--- src/rtl/sprite_pkg.sv ---
// Shared types and constants for the sprite motion block: FSM states,
// register map and the default travel limits of the sprite origin.
package sprite_pkg;

  typedef enum logic [2:0] {
    StIdle,
    StLoad,
    StStepX,
    StStepY,
    StCommit
  } state_e;

  localparam logic [2:0] ADDR_CTRL   = 3'd0;
  localparam logic [2:0] ADDR_POS_X  = 3'd1;
  localparam logic [2:0] ADDR_POS_Y  = 3'd2;
  localparam logic [2:0] ADDR_VEL_X  = 3'd3;
  localparam logic [2:0] ADDR_VEL_Y  = 3'd4;
  localparam logic [2:0] ADDR_BOUNCE = 3'd5;

  localparam int DEF_SCREEN_W = 800;
  localparam int DEF_SCREEN_H = 480;
  localparam int DEF_SPRITE_W = 64;
  localparam int DEF_SPRITE_H = 64;
  localparam int MAX_X = DEF_SCREEN_W - DEF_SPRITE_W;
  localparam int MAX_Y = DEF_SCREEN_H - DEF_SPRITE_H;

  // Clamp a signed register write into 0..lim.
  function automatic logic [15:0] clamp_pos(input logic [15:0] p, input logic [15:0] lim);
    if (p[15]) begin
      return 16'd0;
    end else if (p > lim) begin
      return lim;
    end else begin
      return p;
    end
  endfunction

  // -128 has no positive mirror in 8 bits, so it is pulled in to -127.
  function automatic logic [7:0] sat_vel(input logic [7:0] v);
    return (v == 8'h80) ? 8'h81 : v;
  endfunction

endpackage

--- src/rtl/axis_reflect.sv ---
// One axis of sprite motion: advance pos by vel and mirror it back inside
// 0..limit, flipping the velocity when an edge is crossed.
module axis_reflect (
  input  logic [15:0] pos,
  input  logic [7:0]  vel,
  input  logic [15:0] limit,
  output logic [15:0] new_pos,
  output logic [7:0]  new_vel,
  output logic        bounced
);

  logic [16:0] nx;
  logic [16:0] refl;
  logic [16:0] lim17;

  always_comb begin
    lim17   = {1'b0, limit};
    nx      = {pos[15], pos} + {{9{vel[7]}}, vel};
    refl    = 17'd0;
    new_pos = nx[15:0];
    new_vel = vel;
    bounced = 1'b0;
    if (nx[16]) begin
      refl    = 17'd0 - nx;
      new_pos = refl[15:0];
      new_vel = 8'd0 - vel;
      bounced = 1'b1;
    end else if (nx > lim17) begin
      // Mirror about the limit: limit - (nx - limit).
      refl    = {lim17[15:0], 1'b0} - nx;
      new_pos = refl[15:0];
      new_vel = 8'd0 - vel;
      bounced = 1'b1;
    end
  end

endmodule

--- src/rtl/sprite_motion.sv ---
// Per-frame sprite origin generator with edge reflection and an MCU register
// port; outputs only move in the short sequence following each frame tick.
module sprite_motion
  import sprite_pkg::*;
#(
  parameter int SCREEN_W = DEF_SCREEN_W,
  parameter int SCREEN_H = DEF_SCREEN_H,
  parameter int SPRITE_W = DEF_SPRITE_W,
  parameter int SPRITE_H = DEF_SPRITE_H,
  parameter int INIT_X   = 0,
  parameter int INIT_Y   = 0,
  parameter int INIT_VX  = 1,
  parameter int INIT_VY  = 1
) (
  input  logic        clk_pix,
  input  logic        reset,
  input  logic        frame_int,
  input  logic        wr_en,
  input  logic [2:0]  addr,
  input  logic [15:0] wr_data,
  output logic [15:0] rd_data,
  output logic [15:0] offset_x,
  output logic [15:0] offset_y,
  output logic        bounce_int,
  output logic [15:0] bounce_count
);

  localparam logic [15:0] LimX = 16'(SCREEN_W - SPRITE_W);
  localparam logic [15:0] LimY = 16'(SCREEN_H - SPRITE_H);

  state_e state_q, state_d;

  logic        frame_q;
  logic        tick;
  logic [15:0] x_q, y_q;
  logic [7:0]  vx_q, vy_q;
  logic        enable_q, overrun_q;
  logic [15:0] px_sh_q, py_sh_q;
  logic [7:0]  vx_sh_q, vy_sh_q;
  logic        pend_px_q, pend_py_q, pend_vx_q, pend_vy_q;
  logic        bx_q, by_q;
  logic [15:0] offset_x_q, offset_y_q, bounce_count_q, rd_data_q;
  logic        bounce_int_q;
  logic [15:0] rd_d;

  logic        wr_ctrl, wr_px, wr_py, wr_vx, wr_vy;
  logic [15:0] ax_pos, ay_pos;
  logic [7:0]  ax_vel, ay_vel;
  logic        ax_bounce, ay_bounce;

  assign tick    = frame_int & ~frame_q;
  assign wr_ctrl = wr_en && (addr == ADDR_CTRL);
  assign wr_px   = wr_en && (addr == ADDR_POS_X);
  assign wr_py   = wr_en && (addr == ADDR_POS_Y);
  assign wr_vx   = wr_en && (addr == ADDR_VEL_X);
  assign wr_vy   = wr_en && (addr == ADDR_VEL_Y);

  axis_reflect u_axis_x (
    .pos     (x_q),
    .vel     (vx_q),
    .limit   (LimX),
    .new_pos (ax_pos),
    .new_vel (ax_vel),
    .bounced (ax_bounce)
  );

  axis_reflect u_axis_y (
    .pos     (y_q),
    .vel     (vy_q),
    .limit   (LimY),
    .new_pos (ay_pos),
    .new_vel (ay_vel),
    .bounced (ay_bounce)
  );

  always_ff @(posedge clk_pix) begin
    if (reset) begin
      state_q <= StIdle;
    end else begin
      state_q <= state_d;
    end
  end

  always_comb begin
    state_d = state_q;
    unique case (state_q)
      StIdle:   if (tick) state_d = StLoad;
      StLoad:   state_d = StStepX;
      StStepX:  state_d = StStepY;
      StStepY:  state_d = StCommit;
      StCommit: state_d = StIdle;
      default:  state_d = StIdle;
    endcase
  end

  // Reads show a pending shadow value until it is loaded.
  always_comb begin
    rd_d = 16'd0;
    case (addr)
      ADDR_CTRL:   rd_d = {14'd0, overrun_q, enable_q};
      ADDR_POS_X:  rd_d = pend_px_q ? px_sh_q : x_q;
      ADDR_POS_Y:  rd_d = pend_py_q ? py_sh_q : y_q;
      ADDR_VEL_X:  rd_d = pend_vx_q ? {{8{vx_sh_q[7]}}, vx_sh_q} : {{8{vx_q[7]}}, vx_q};
      ADDR_VEL_Y:  rd_d = pend_vy_q ? {{8{vy_sh_q[7]}}, vy_sh_q} : {{8{vy_q[7]}}, vy_q};
      ADDR_BOUNCE: rd_d = bounce_count_q;
      default:     rd_d = 16'd0;
    endcase
  end

  always_ff @(posedge clk_pix) begin
    if (reset) begin
      frame_q        <= 1'b0;
      x_q            <= 16'(INIT_X);
      y_q            <= 16'(INIT_Y);
      vx_q           <= 8'(INIT_VX);
      vy_q           <= 8'(INIT_VY);
      enable_q       <= 1'b1;
      overrun_q      <= 1'b0;
      px_sh_q        <= 16'd0;
      py_sh_q        <= 16'd0;
      vx_sh_q        <= 8'd0;
      vy_sh_q        <= 8'd0;
      pend_px_q      <= 1'b0;
      pend_py_q      <= 1'b0;
      pend_vx_q      <= 1'b0;
      pend_vy_q      <= 1'b0;
      bx_q           <= 1'b0;
      by_q           <= 1'b0;
      offset_x_q     <= 16'(INIT_X);
      offset_y_q     <= 16'(INIT_Y);
      bounce_int_q   <= 1'b0;
      bounce_count_q <= 16'd0;
      rd_data_q      <= 16'd0;
    end else begin
      frame_q      <= frame_int;
      bounce_int_q <= 1'b0;
      rd_data_q    <= rd_d;

      if (wr_ctrl) begin
        enable_q <= wr_data[0];
        if (wr_data[1]) overrun_q <= 1'b0;
      end
      if (tick && (state_q != StIdle)) overrun_q <= 1'b1;

      if (wr_px) begin px_sh_q <= wr_data;          pend_px_q <= 1'b1; end
      if (wr_py) begin py_sh_q <= wr_data;          pend_py_q <= 1'b1; end
      if (wr_vx) begin vx_sh_q <= sat_vel(wr_data[7:0]); pend_vx_q <= 1'b1; end
      if (wr_vy) begin vy_sh_q <= sat_vel(wr_data[7:0]); pend_vy_q <= 1'b1; end

      case (state_q)
        StLoad: begin
          // A write landing this cycle keeps its flag and waits a frame.
          if (pend_px_q && !wr_px) begin x_q <= clamp_pos(px_sh_q, LimX); pend_px_q <= 1'b0; end
          if (pend_py_q && !wr_py) begin y_q <= clamp_pos(py_sh_q, LimY); pend_py_q <= 1'b0; end
          if (pend_vx_q && !wr_vx) begin vx_q <= vx_sh_q; pend_vx_q <= 1'b0; end
          if (pend_vy_q && !wr_vy) begin vy_q <= vy_sh_q; pend_vy_q <= 1'b0; end
          bx_q <= 1'b0;
          by_q <= 1'b0;
        end
        StStepX: begin
          if (enable_q) begin
            x_q  <= ax_pos;
            vx_q <= ax_vel;
            bx_q <= ax_bounce;
          end
        end
        StStepY: begin
          if (enable_q) begin
            y_q  <= ay_pos;
            vy_q <= ay_vel;
            by_q <= ay_bounce;
          end
        end
        StCommit: begin
          offset_x_q     <= x_q;
          offset_y_q     <= y_q;
          bounce_int_q   <= bx_q | by_q;
          bounce_count_q <= bounce_count_q + {15'd0, bx_q} + {15'd0, by_q};
        end
        default: ;
      endcase
    end
  end

  assign rd_data      = rd_data_q;
  assign offset_x     = offset_x_q;
  assign offset_y     = offset_y_q;
  assign bounce_int   = bounce_int_q;
  assign bounce_count = bounce_count_q;

endmodule
--- config.mk ---
export PLATFORM = ihp-sg13g2
export DESIGN_NAME = sprite_motion
export DESIGN_NICKNAME = d
export VERILOG_FILES = /design/src/rtl/sprite_pkg.sv /design/src/rtl/axis_reflect.sv /design/src/rtl/sprite_motion.sv
export SDC_FILE = /design/constraint.sdc
export NUM_CORES = 1
export LEC_CHECK = 0
export BUFFER_PORTS_ARGS = -buffer_cell sg13g2_buf_2
export CORE_ASPECT_RATIO = 1.4
export CORE_MARGIN = 17
export CORE_UTILIZATION = 50
export DETAILED_ROUTE_END_ITERATION = 8
export PLACE_DENSITY = 0.72
export SLEW_MARGIN = 20
export SYNTH_ARGS = -nofsm -noshare
export SYNTH_HDL_FRONTEND = slang
export SYNTH_SLANG_ARGS = --single-unit
--- constraint.sdc ---
create_clock -name clk_pix -period 2.49 [get_ports clk_pix]
set_clock_uncertainty 0.2 [all_clocks]
set_input_delay 0 -clock clk_pix [delete_from_list [all_inputs] [get_ports clk_pix]]
set_output_delay 0 -clock clk_pix [all_outputs]
set_load 0.01 [all_outputs]
### Yosys cells after proc, flatten, opt, wreduce, memory -nomap -nowiden

Index checks and enable logic that the tools add are counted.

| storage, ports and cells | value |
|---|---|
| register bits | 173 |
| word-level logic and storage cells | 144 |
| output and inout port bits | 65 |
| input port bits | 23 |

| cells by class | value |
|---|---|
| bitwise operators | 4 |
| $add $sub $neg | 10 |
| reductions and logical operators | 29 |
| $lt $le $gt $ge | 4 |
| equality and inequality tests | 19 |
| multiplexer cells | 55 |

Operators by type and width:

| operator | count |
|---|---|
| $mux W16 | 12 |
| $pmux W16 S6 | 1 |
| $mux W8 | 9 |
| $pmux W16 S2 | 2 |
| $mux W15 | 4 |
| $add A16 B8 Y17 | 2 |
| $add A16 B1 Y16 | 2 |
| $pmux W8 S2 | 2 |
| $sub A1 B16 Y16 const A | 2 |
| $mux W1 | 21 |
| $gt A17 B10 Y1 const B | 1 |
| $gt A17 B9 Y1 const B | 1 |
| $gt A16 B10 Y1 const B | 1 |
| $gt A16 B9 Y1 const B | 1 |
| $sub A1 B8 Y8 const A | 2 |
| $sub A10 B16 Y16 const A | 1 |
| $sub A11 B16 Y16 const A | 1 |
| $ne A2 B2 Y1 const B | 7 |
| $eq A3 B2 Y1 const B | 4 |
| $pmux W3 S4 | 1 |
| $logic_and A1 B1 Y1 | 10 |
| $eq A3 B3 Y1 const B | 3 |
| $eq A8 B8 Y1 const B | 1 |
| $reduce_and A4 Y1 | 2 |
| other kinds (14) | 28 |

### Depth between registers and ports, before layout

Gate-level depths: netlist of the first run.

| depth | value |
|---|---|
| depth after elaboration | 6 |
| depth in mapped cells | 18 |
| mapped depth without buffers | 12 |

### Cells and area by module

A second synthesis of the first run with hierarchy kept.

| second synthesis, totals | value |
|---|---|
| cells, all modules | 1929 |
| area, all modules | 25889.4 sq um |

By module, submodules not included:

| module | cells an instance | area an instance (sq um) | times used | sequential area each (sq um) |
|---|---|---|---|---|
| sprite_motion | 971 | 16143.8 | 1 | 8475.1 |
| axis_reflect | 479 | 4872.8 | 2 | 0.0 |

### Worst setup path after synthesis of the first run

Ideal clock, no wire load.

| timing path | value |
|---|---|
| path kind | register -> register |
| start point | register vx_q[2] |
| end point | register x_q[14] |
| data arrival time | 2212 ps |
| clock period less this slack | 2531 ps |
| slack | -41 ps |
| required time | 2171 ps |
| buffers on the path | 3 |
| stages on the path, launching flop included | 16 |
| library setup time | 119 ps |
| path through | dfrbpq_1 -> buf_8 -> a22oi_1 -> o21ai_1 -> buf_4 -> a221oi_1 -> a221oi_1 -> buf_4 -> mux2_1 -> xnor2_1 -> nand4_1 -> a221oi_1 -> nor3_2 -> xnor2_1 -> a21o_1 -> a21o_1 |

| on the way | value |
|---|---|
| cells in the longest elaborated chain, start to end | 6 |
| elaborated cells on any way between the ends | 8 |
| classes of those cells | 3 x add/sub; 1 x order compare; 4 x mux |

RTL lines:

| item | RTL line | text |
|---|---|---|
| start: declaration | sprite_motion.sv:36 | `logic [7:0] vx_q, vy_q;` |
| start signal: assignment | sprite_motion.sv:115 | `vx_q <= 8'(INIT_VX);` |
| start signal: assignment | sprite_motion.sv:163 | `vx_q <= ax_vel;` |
| $add A16 B8 Y17 * | axis_reflect.sv:18 | `nx = {pos[15], pos} + {{9{vel[7]}}, vel};` |
| $sub A11 B16 Y16 or $gt A17 B10 Y1 (tied branches) | axis_reflect.sv:30, axis_reflect.sv:28 |  |
| $mux W16 | axis_reflect.sv:28 | `end else if (nx > lim17) begin` |
| $mux W16 * | axis_reflect.sv:23 | `if (nx[16]) begin` |
| $mux W16 * | sprite_motion.sv:161 | `if (enable_q) begin` |
| $pmux W16 S2 * | sprite_motion.sv:150 | `case (state_q)` |
| end signal: assignment | sprite_motion.sv:113 | `x_q <= 16'(INIT_X);` |
| end signal: assignment | sprite_motion.sv:162 | `x_q <= ax_pos;` |
| end: declaration | sprite_motion.sv:35 | `logic [15:0] x_q, y_q;` |

Every way passes the cells marked *; elsewhere a longest branch is shown, timed or not. The select of a mux whose other input is x is not followed.
A chain may end at the register's enable or synchronous reset.

### Final worst setup path of the first run

| timing path | value |
|---|---|
| start point | register x_q[1] |
| end point | register x_q[14] |

| on the way | value |
|---|---|
| cells in the longest elaborated chain, start to end | 6 |
| elaborated cells on any way between the ends | 8 |
| classes of those cells | 3 x add/sub; 1 x order compare; 4 x mux |

RTL lines:

| item | RTL line |
|---|---|
| $add A16 B8 Y17 * | axis_reflect.sv:18 |
| $sub A11 B16 Y16 or $gt A17 B10 Y1 (tied branches) | axis_reflect.sv:30, axis_reflect.sv:28 |
| $mux W16 | axis_reflect.sv:28 |
| $mux W16 * | axis_reflect.sv:23 |
| $mux W16 * | sprite_motion.sv:161 |
| $pmux W16 S2 * | sprite_motion.sv:150 |

Marks and branches as above.

==> metrics.yaml, run 1 <==
post-route-period-util_pct: 105.3
port_buffers: 87
drv_cap: 0
start_util_pct: 51.02
multi_input_area_mm2: 0.01188
grt_overflow: 0
power.leakage_uw: 1.099
dp_cells: 1896
dr.first_iter.drc_count: 1013
drc: 0
grt_antenna_before_repair: 0
syn_inst: 1591
dp_hpwl_mm: 40.55
critPathMaxStageDelay_ns: 0.21
crit_chain: "nor2_1, o21ai_1, a221oi_1, a221oi_1, buf_4, xor2_1, nand4_1, buf_2, nor4_2, a221oi_1, buf_2, nor3_2, xnor2_1, a21o_1, a21o_1"
rows: 64
syn_area_mm2: 0.02168
power_density_mw_per_mm2: 285.4
grt_pass1_wl_mm: 79.72
dieArea_mm2: 0.05888
cts.sinks: 173
r2r_cells: 15
setup_viol: 6
seq_area_frac_synth_pct: 39.09
max_freq_mhz: 381.5
avgSynthCellArea_um2: 13.63
rrSetupSlack_ns: -0.13
criticalPathCategory: "reg -> reg"
worstHoldPathType: "in -> reg"
area_growth_pct: 24.17
drt-vias-per-instance: 6.217
ir_worst_vdd_mv: 4.888
io_pins: 88
clock_path_buffers: 3
path_buf_inv: 3
crit_top_cell: "a221oi_1"
timing.final.ws_setup_ns: -0.1314
gp_congestion: 0.5343
ant_nets: 0
antenna_cells: 0
num_vias: 12720
grt_start_max_net_pins: 17
status: "finished with violations"
start_kind: "flop"
placed_cell_area_mm2: 0.02404
end_kind: "flop"
critPathSlowestCell: "dfrbpq_2"
root_buffer: "buf_8"
grt_pass1_vias: 12130
seq_area_mm2: 0.008499
clkTransAtPathRegs_ns: 0.03
nNetsFinal: 2058
tap_cells: 0
fillers: 2313
dieHeight_um: 280.4
synth.most_common_cell: "nand2_1"
core_mm2: 0.04250
r2r-end: "x_q[14]"
crit_family: "compound AO/OA/AOI/OAI gates"
tightest_slew_ns: 0.4312
yosys_warnings: 1
relSlewSlack_pct: 82.80
worstPathMaxFanout: 8
critPathArrivalTime_ns: 2.67
holdPathEnd: "py_sh_q[1]"
slew_violations: 0
final_core_util_pct: 63.35
instances_no_fill: 2046
die_w_um: 210.0
cts_tree: "built"
rsz0062_at_grt: "true"
drt-total-wl_mm: 52.33
synth_top_area_share_pct: 39.09
drive_above_1_share_pct: 11.39
detail_route.wl_per_cell_um: 25.58
synth_area_leader_cell: "dfrbpq_1"
period_minus_slack_ns: 2.621
hold_viol_final: 0
cts_buffers: 49
setup_tns_ns: -0.1930
holdPathStages: 4
violations: "max-fanout violations, negative setup slack"
cts_htree_levels: 5
stdcell_area_mm2: 0.02692
ys_types: 36
netlist_top_cells_area: "dfrbpq_1 39%, nand2_1 8.7%, a21oi_1 7.4%, nor2_1 4.6%, buf_1 4.6%"
cp.required_ns: 2.54
synth_flop_cell: "dfrbpq_1"
clk_latency_ns: 0.37
synthTopCellsByCount: "260 x nand2_1, 176 x a21oi_1, 173 x dfrbpq_1"
hp-start: "wr_data[1]"
regToRegStartpoint: "x_q[1]"
grt_usage_pct: 11.61
synth-seq-cells: 173
first_pass_iters: 5
drv_fanout: 1
metal layers:
| metal | track usage [%] | wire length (um) | vias up |
|---|---|---|---|
| Metal1 | - | - | 6317 |
| Metal2 | 29.89 | 26040 | 5762 |
| Metal3 | 16.89 | 21420 | 639 |
| Metal4 | 1.426 | 4878 | 2 |
| Metal5 | 0 | 5 | - |
sequential cells by signal, indices dropped and copies added (netlist names), 16 cells and up:
| signal | count |
|---|---|
| py_sh_q | 16 |
| px_sh_q | 16 |
| offset_y | 16 |
| rd_data | 16 |
| offset_x | 16 |
| y_q | 16 |
| x_q | 16 |
| bounce_count | 16 |
tightest hold or removal path: stages:
cell and delay [ns]:
dlygate4sd3_1 0.36, buf_2 0.11, nand2_1 0.04, a21oi_1 0.05
how the worst max path moves through the flow:
stage          cells after the start     from       to
6_report                          15   x_q[1]  x_q[14]
5_1_grt                           15  vx_q[0]  x_q[14]
4_1_cts                           16   x_q[1]  x_q[14]
3_5_place_dp                      16   x_q[0]  x_q[14]
3_3_place_gp                      16   x_q[0]  x_q[14]
2_1_floorplan                     15  vx_q[2]  x_q[14]
what timing repair did:
action                                 4_1_cts  5_1_grt
pin swaps                                   14       72
resized for setup                           12       60
setup buffers                                9       42
endpoints found under the hold margin      116        0
hold buffers                                39        0
setup endpoints to repair                   13       48
power breakdown:
group	total, uW	switching (uW)	internal [uW]
Clock	2860	936	1920
Combinational	942	543	399
Sequential	3880	46.2	3840
stage by stage:
stage	power (uW)	setup slack (ns)	hold slack, ns
2_1_floorplan	4465	-0.02579	-0.1099
3_3_place_gp	4700	-0.03551	-0.03701
3_5_place_dp	4713	-0.09213	-0.03313
4_1_cts	7632	-0.01730	0.01436
5_1_grt	7929	-0.2409	0.01541
6_report	7684	-0.1314	0.03646
placed cells by master (no fill, tap or decap), types with 4 or more instances in the layout:
cell | synthesis | routed
nand2_1 | 260 | 258
buf_1 | 137 | 216
tiehi | 1 | 173
a21oi_1 | 176 | 162
dfrbpq_1 | 173 | 160
nor2_1 | 138 | 134
buf_2 | 16 | 115
o21ai_1 | 98 | 98
nand3_1 | 57 | 57
inv_1 | 40 | 52
a22oi_1 | 46 | 46
and2_1 | 47 | 45
mux2_1 | 44 | 44
nor3_1 | 45 | 42
buf_8 | 2 | 41
xnor2_1 | 39 | 39
dlygate4sd3_1 | 0 | 39
a221oi_1 | 38 | 38
nor2b_1 | 36 | 35
or2_1 | 34 | 34
xor2_1 | 23 | 23
nand4_1 | 22 | 22
nand2b_1 | 24 | 22
a21o_1 | 19 | 19
a21oi_2 | 4 | 18
nor4_1 | 20 | 17
buf_16 | 0 | 16
dfrbpq_2 | 0 | 13
or4_1 | 12 | 12
and3_1 | 10 | 8
nand3b_1 | 7 | 7
or3_1 | 6 | 6
and4_1 | 5 | 5
nor2_2 | 1 | 5
nor3_2 | 1 | 4
nand2_2 | 2 | 4
nor4_2 | 1 | 4
buf_4 | 6 | 4
cell type report:
class                           count  area share (%)
Timing Repair Buffer              382           12.98
Clock inverter                     13          0.2628
Clock buffer                       49           5.587
Multi-Input combinational cell   1216           44.12
Tie cell                          173           4.664
Sequential cell                   173           31.57
Inverter                           40          0.8155
logic make-up (layout without fill, tap and decap cells):
family,after synthesis,in the layout,synth area share (%)
and+or+nand+nor,729,729,28.47
xor gates and xnor gates,62,62,4.151
muxes,44,44,3.682
other,1,173,0.03348
AOI/OAI and AO/OA,381,381,17.69
buffers and inverters,201,484,6.879
DFF,173,173,39.09
No activity file was read; power rests on OpenSTA's default activity.
==> run 2: changes to the inputs <==
Settings changed: SKIP_CTS_REPAIR_TIMING set to 1.
Clock period 2.49 ns to 2.4 ns, I/O delays scaled along.
==> run 2 against run 1 <==
Against the previous run:
- the flow still finishes with violations (max-fanout violations, negative setup slack)
- die area is the same
- count of clock-buffer cells in the layout is the same
- hold slack lost 0.013 ns
- first-iteration DRC count grew 2.4%
- global-route usage is essentially flat
- via count grew 1.5%
- clock power grew 5%
- routed wire length grew 3.4%
- register-to-register slack lost 0.02 ns
- flip-flop and latch count is the same
- largest cell class unchanged
- cell count grew 2.3%
==> metrics.yaml, run 2 (synthesized netlist as in run 1, its figures left out) <==
drt-total-wl_mm: 54.12
gp_congestion: 0.5255
die_w_um: 210.0
max_freq_mhz: 391.9
first_pass_iters: 5
io_pins: 88
route.metal4.wl_mm: 3.936
dr.first_iter.drc_count: 1037
final_cell_mix: "264 x buf_1, 259 x nand2_1, 173 x tiehi"
ir_worst_vdd_mv: 12.85
holdPathStages: 4
violations: "max-fanout violations, negative setup slack"
drv_fanout: 1
grt_antenna_before_repair: 0
timing.final.ws_setup_ns: -0.1515
grt_start_max_net_pins: 17
grt_pass1_vias: 11810
crit_path_start: "y_q[1]"
slew_violations: 0
ant_nets: 0
wl_metal3_mm: 21.70
hold_viol_final: 0
place_worst_setup_slack_ns: -0.1454
hp-start: "wr_data[2]"
tightest_slew_ns: 0.4186
grt_pass1_wl_mm: 79.27
cts_htree_levels: 5
critPathArrivalTime_ns: 2.61
relSlewSlack_pct: 83.31
worstPathMaxFanout: 6
power_density_mw_per_mm2: 294.2
grt_overflow: 0
clkTransAtPathRegs_ns: 0.03
drt-metal2-wl_mm: 28.44
r2r-end: "y_q[8]"
tap_cells: 0
rows: 64
port_buffers: 87
clk_latency_ns: 0.38
drt-vias-per-instance: 6.165
grt_usage_pct: 11.61
dieHeight_um: 280.4
period_minus_slack_ns: 2.552
cts_tree: "built"
drc: 0
cts.sinks: 173
start_kind: "flop"
drv_cap: 0
power.leakage_uw: 1.091
root_buffer: "buf_8"
detail_route.wl_per_cell_um: 25.85
setup_viol: 40
nNetsFinal: 2106
final_common_cell: "buf_1"
antenna_cells: 0
num_vias: 12910
r2r_cells: 15
core_mm2: 0.04250
drive_above_1_share_pct: 11.27
end_kind: "flop"
dieArea_mm2: 0.05888
dp_hpwl_mm: 41.51
criticalPathCategory: "reg -> reg"
rrSetupSlack_ns: -0.15
rsz0062_at_grt: "true"
worstHoldPathType: "in -> reg"
holdPathEnd: "vy_sh_q[2]"
post-route-period-util_pct: 106.3
cp.required_ns: 2.46
top_layer_used: "Metal5"
area_growth_pct: 26.00
clock_path_buffers: 3
status: "finished with violations"
regToRegStartpoint: "y_q[1]"
cts_buffers: 49
setup_tns_ns: -3.465
start_util_pct: 51.02
## run 2: cell types whose count changed in the layout (fill, tap and decap cells not counted), moves of 3 or more
cell | previous run | this run
buf_8 | 41 | 44
dfrbpq_2 | 13 | 8
a21oi_1 | 162 | 157
buf_1 | 216 | 264
a21oi_2 | 18 | 23
dfrbpq_1 | 160 | 165
dlygate4sd3_1 | 39 | 36
## run 2: how the worst max path moves through the flow
stage / endpoint / slack (ns) / depth (start not counted)
after floorplan: x_q[14] / -0.11 / 15
after global routing: y_q[11] / -0.36 / 13
final: y_q[8] / -0.15 / 15
after detailed placement: y_q[11] / -0.15 / 13
after global placement: y_q[11] / -0.10 / 13
after CTS: y_q[11] / -0.18 / 13
## run 2: layout make-up
class	count	area, um^2
Fill cell	2252	15180
Multi-Input combinational cell	1216	11930
Sequential cell	173	8490
Timing Repair Buffer	430	3854
Clock buffer	49	1504
Tie cell	173	1256
Inverter	40	217.7
Clock inverter	13	70.76
## run 2: routing by layer
| metal | vias up | global-route usage [%] |
|---|---|---|
| Metal1 | 6426 | - |
| Metal2 | 5883 | 30.81 |
| Metal3 | 596 | 16.76 |
| Metal4 | 5 | 0.6941 |
| Metal5 | - | 0 |
## run 2: where the power goes
group | internal [uW] | switching, uW
logic | 433 | 592
registers | 3980 | 44.2
clock network | 2000 | 993
## run 2: metrics by stage
stage | total power, uW | cell area [um^2] | hold WS (ns) | utilization [%] | instances
final | 8037 | 27320 | 0.02357 | 64.28 | 2094
after CTS | 7913 | 25970 | -0.4439 | 61.11 | 2000
after floorplan | 4636 | 22960 | -0.1099 | - | 1763
after detailed placement | 4937 | 24400 | -0.03403 | 57.40 | 1938
after global routing | 8274 | 27320 | 0.003874 | 64.28 | 2094
after global placement | 4921 | 24400 | -0.03827 | 57.40 | 1938
## run 2: critical path, cell delays in order, from the launching register on
cell and delay, ns:
dfrbpq_2 0.21, a22oi_1 0.11, o21ai_1 0.21, nand3_1 0.23, nand3_1 0.09, buf_4 0.12, a21oi_2 0.08, buf_1 0.13
or3_1 0.16, a22oi_1 0.11, and3_2 0.20, buf_2 0.11, a22oi_1 0.08, xnor2_1 0.15, a221oi_1 0.19, nor2_1 0.07
==> run 3: changes to the inputs <==
Settings changed: HOLD_SLACK_MARGIN set to 0.08.
==> run 3 against run 2 <==
Against the previous run:
- the flow still finishes with violations (max-fanout violations, negative setup slack)
- cell count grew 0.81%
- count of clock-buffer cells in the layout is the same
- via count grew 1.1%
- sequential share of layout area shrank 0.31 points
- core utilization grew 0.65 points
- critical path depth is the same
- register-to-register slack is essentially flat
- setup slack gained 0.0061 ns
- non-clock buffer count grew 17
- combinational power is essentially flat
- clock power is essentially flat
- power grew 0.17%
- critical endpoint is now y_q[4]
- highest routed layer unchanged
==> metrics.yaml, run 3 (synthesized netlist as in run 1, its figures left out) <==
dieArea_mm2: 0.05888
slew_violations: 0
holdPathStages: 2
final_cell_mix: "264 x buf_1, 259 x nand2_1, 173 x tiehi"
root_buffer: "buf_8"
dieHeight_um: 280.4
drc: 0
drv_cap: 0
max_freq_mhz: 392.9
cts_tree: "built"
cts.sinks: 173
port_buffers: 87
busiest_layer: "Metal2"
grt_usage_pct: 11.61
use_metal4_pct: 0.6941
metal3_usage_pct: 16.76
clock_path_buffers: 3
clk_latency_ns: 0.38
cp.required_ns: 2.44
num_vias: 13050
critPathSlowestCell: "o21ai_1"
dp_cells: 1938
worstPathMaxFanout: 6
cts_buffers: 49
gp_congestion: 0.5255
clkTransAtPathRegs_ns: 0.03
drive_above_1_share_pct: 11.18
grt_start_max_net_pins: 17
io_pins: 88
cts_htree_levels: 5
setup_tns_ns: -3.544
hp-start: "offset_x[3]"
tightest_slew_ns: 0.4138
tap_cells: 0
grt_use_metal2_pct: 30.81
period_minus_slack_ns: 2.545
rrSetupSlack_ns: -0.15
final_core_util_pct: 64.93
detail_route.wl_per_cell_um: 26.05
start_util_pct: 51.02
core_mm2: 0.04250
first_pass_iters: 5
nNetsFinal: 2123
crit_chain: "a22oi_1, o21ai_1, nand3_1, nand3_1, buf_4, a21oi_2, buf_1, or3_1, a22oi_1, and3_2, buf_2, and2_1, o21ai_1, mux2_1, nand4_1"
drt-vias-per-instance: 6.183
critPathMaxStageDelay_ns: 0.22
critPathArrivalTime_ns: 2.58
power.leakage_uw: 1.082
setup_viol: 41
worstHoldPathType: "reg -> reg"
antenna_cells: 0
violations: "max-fanout violations, negative setup slack"
power_uw: 8051
instances_no_fill: 2111
ir_worst_vdd_mv: 12.72
dp_hpwl_mm: 41.51
rows: 64
grt_overflow: 0
drt-total-wl_mm: 54.98
final_common_cell: "buf_1"
rsz0062_at_grt: "true"
r2r_cells: 15
timing.final.ws_setup_ns: -0.1455
holdPathEnd: "offset_x[3]"
ant_nets: 0
area_growth_pct: 27.28
regToRegStartpoint: "y_q[1]"
relSlewSlack_pct: 83.50
start_kind: "flop"
die_w_um: 210.0
grt_antenna_before_repair: 0
dr.first_iter.drc_count: 993
criticalPathCategory: "reg -> reg"
hold_viol_final: 0
post-route-period-util_pct: 106.1
drv_fanout: 1
power_density_mw_per_mm2: 291.7
r2r-end: "y_q[4]"
end_kind: "flop"
status: "finished with violations"
grt_pass1_wl_mm: 79.27
grt_pass1_vias: 11810
[run 3: changes by cell type in the layout (fill, tap and decap cells not counted), sizes merged]
cell,previous run,this run
dlygate4sd3,36,53
[run 3: worst max path at each step]
| stage | from | end | cells after the start |
|---|---|---|---|
| finish | y_q[1] | y_q[4] | 15 |
| global route | vy_q[1] | y_q[11] | 13 |
| CTS | vy_q[1] | y_q[11] | 13 |
| detailed placement | vy_q[1] | y_q[11] | 13 |
| global placement | vy_q[1] | y_q[11] | 13 |
| floorplan | vx_q[2] | x_q[14] | 15 |
[run 3: routing by layer]
layer   routed length (um)  vias up
Metal3               21700      645
Metal1                   -     6455
Metal4                4742        6
Metal2               28520     5947
Metal5                  17        -
[run 3: power by group]
group,switching [uW],internal (uW)
logic,594,442
registers,44.1,3980
clock network,996,1990
total,1630,6420
[run 3: critical path, delay by kind of cell, from the launching register on]
family          cells  cell delay [ns]
simple gates        6             0.89
compound gates      5             0.61
buf+inv             3             0.35
flops               1             0.21
mux                 1             0.15
[run 3: cell type report]
class                           instances  area [um^2]
Clock buffer                           49         1504
Fill cell                            2216        14900
Multi-Input combinational cell       1216        11930
Timing Repair Buffer                  447         4131
Inverter                               40        217.7
Sequential cell                       173         8490
Clock inverter                         13        70.76
Tie cell                              173         1256
[run 3: stage by stage]
stage / hold WS (ns) / setup slack, ns / cell area, um^2
floorplan: -0.1099 / -0.1084 / 22960
global placement: -0.03827 / -0.1026 / 24400
detailed placement: -0.03403 / -0.1454 / 24400
CTS: -0.4439 / -0.1795 / 25970
global route: 0.1083 / -0.3564 / 27600
finish: 0.09476 / -0.1455 / 27600
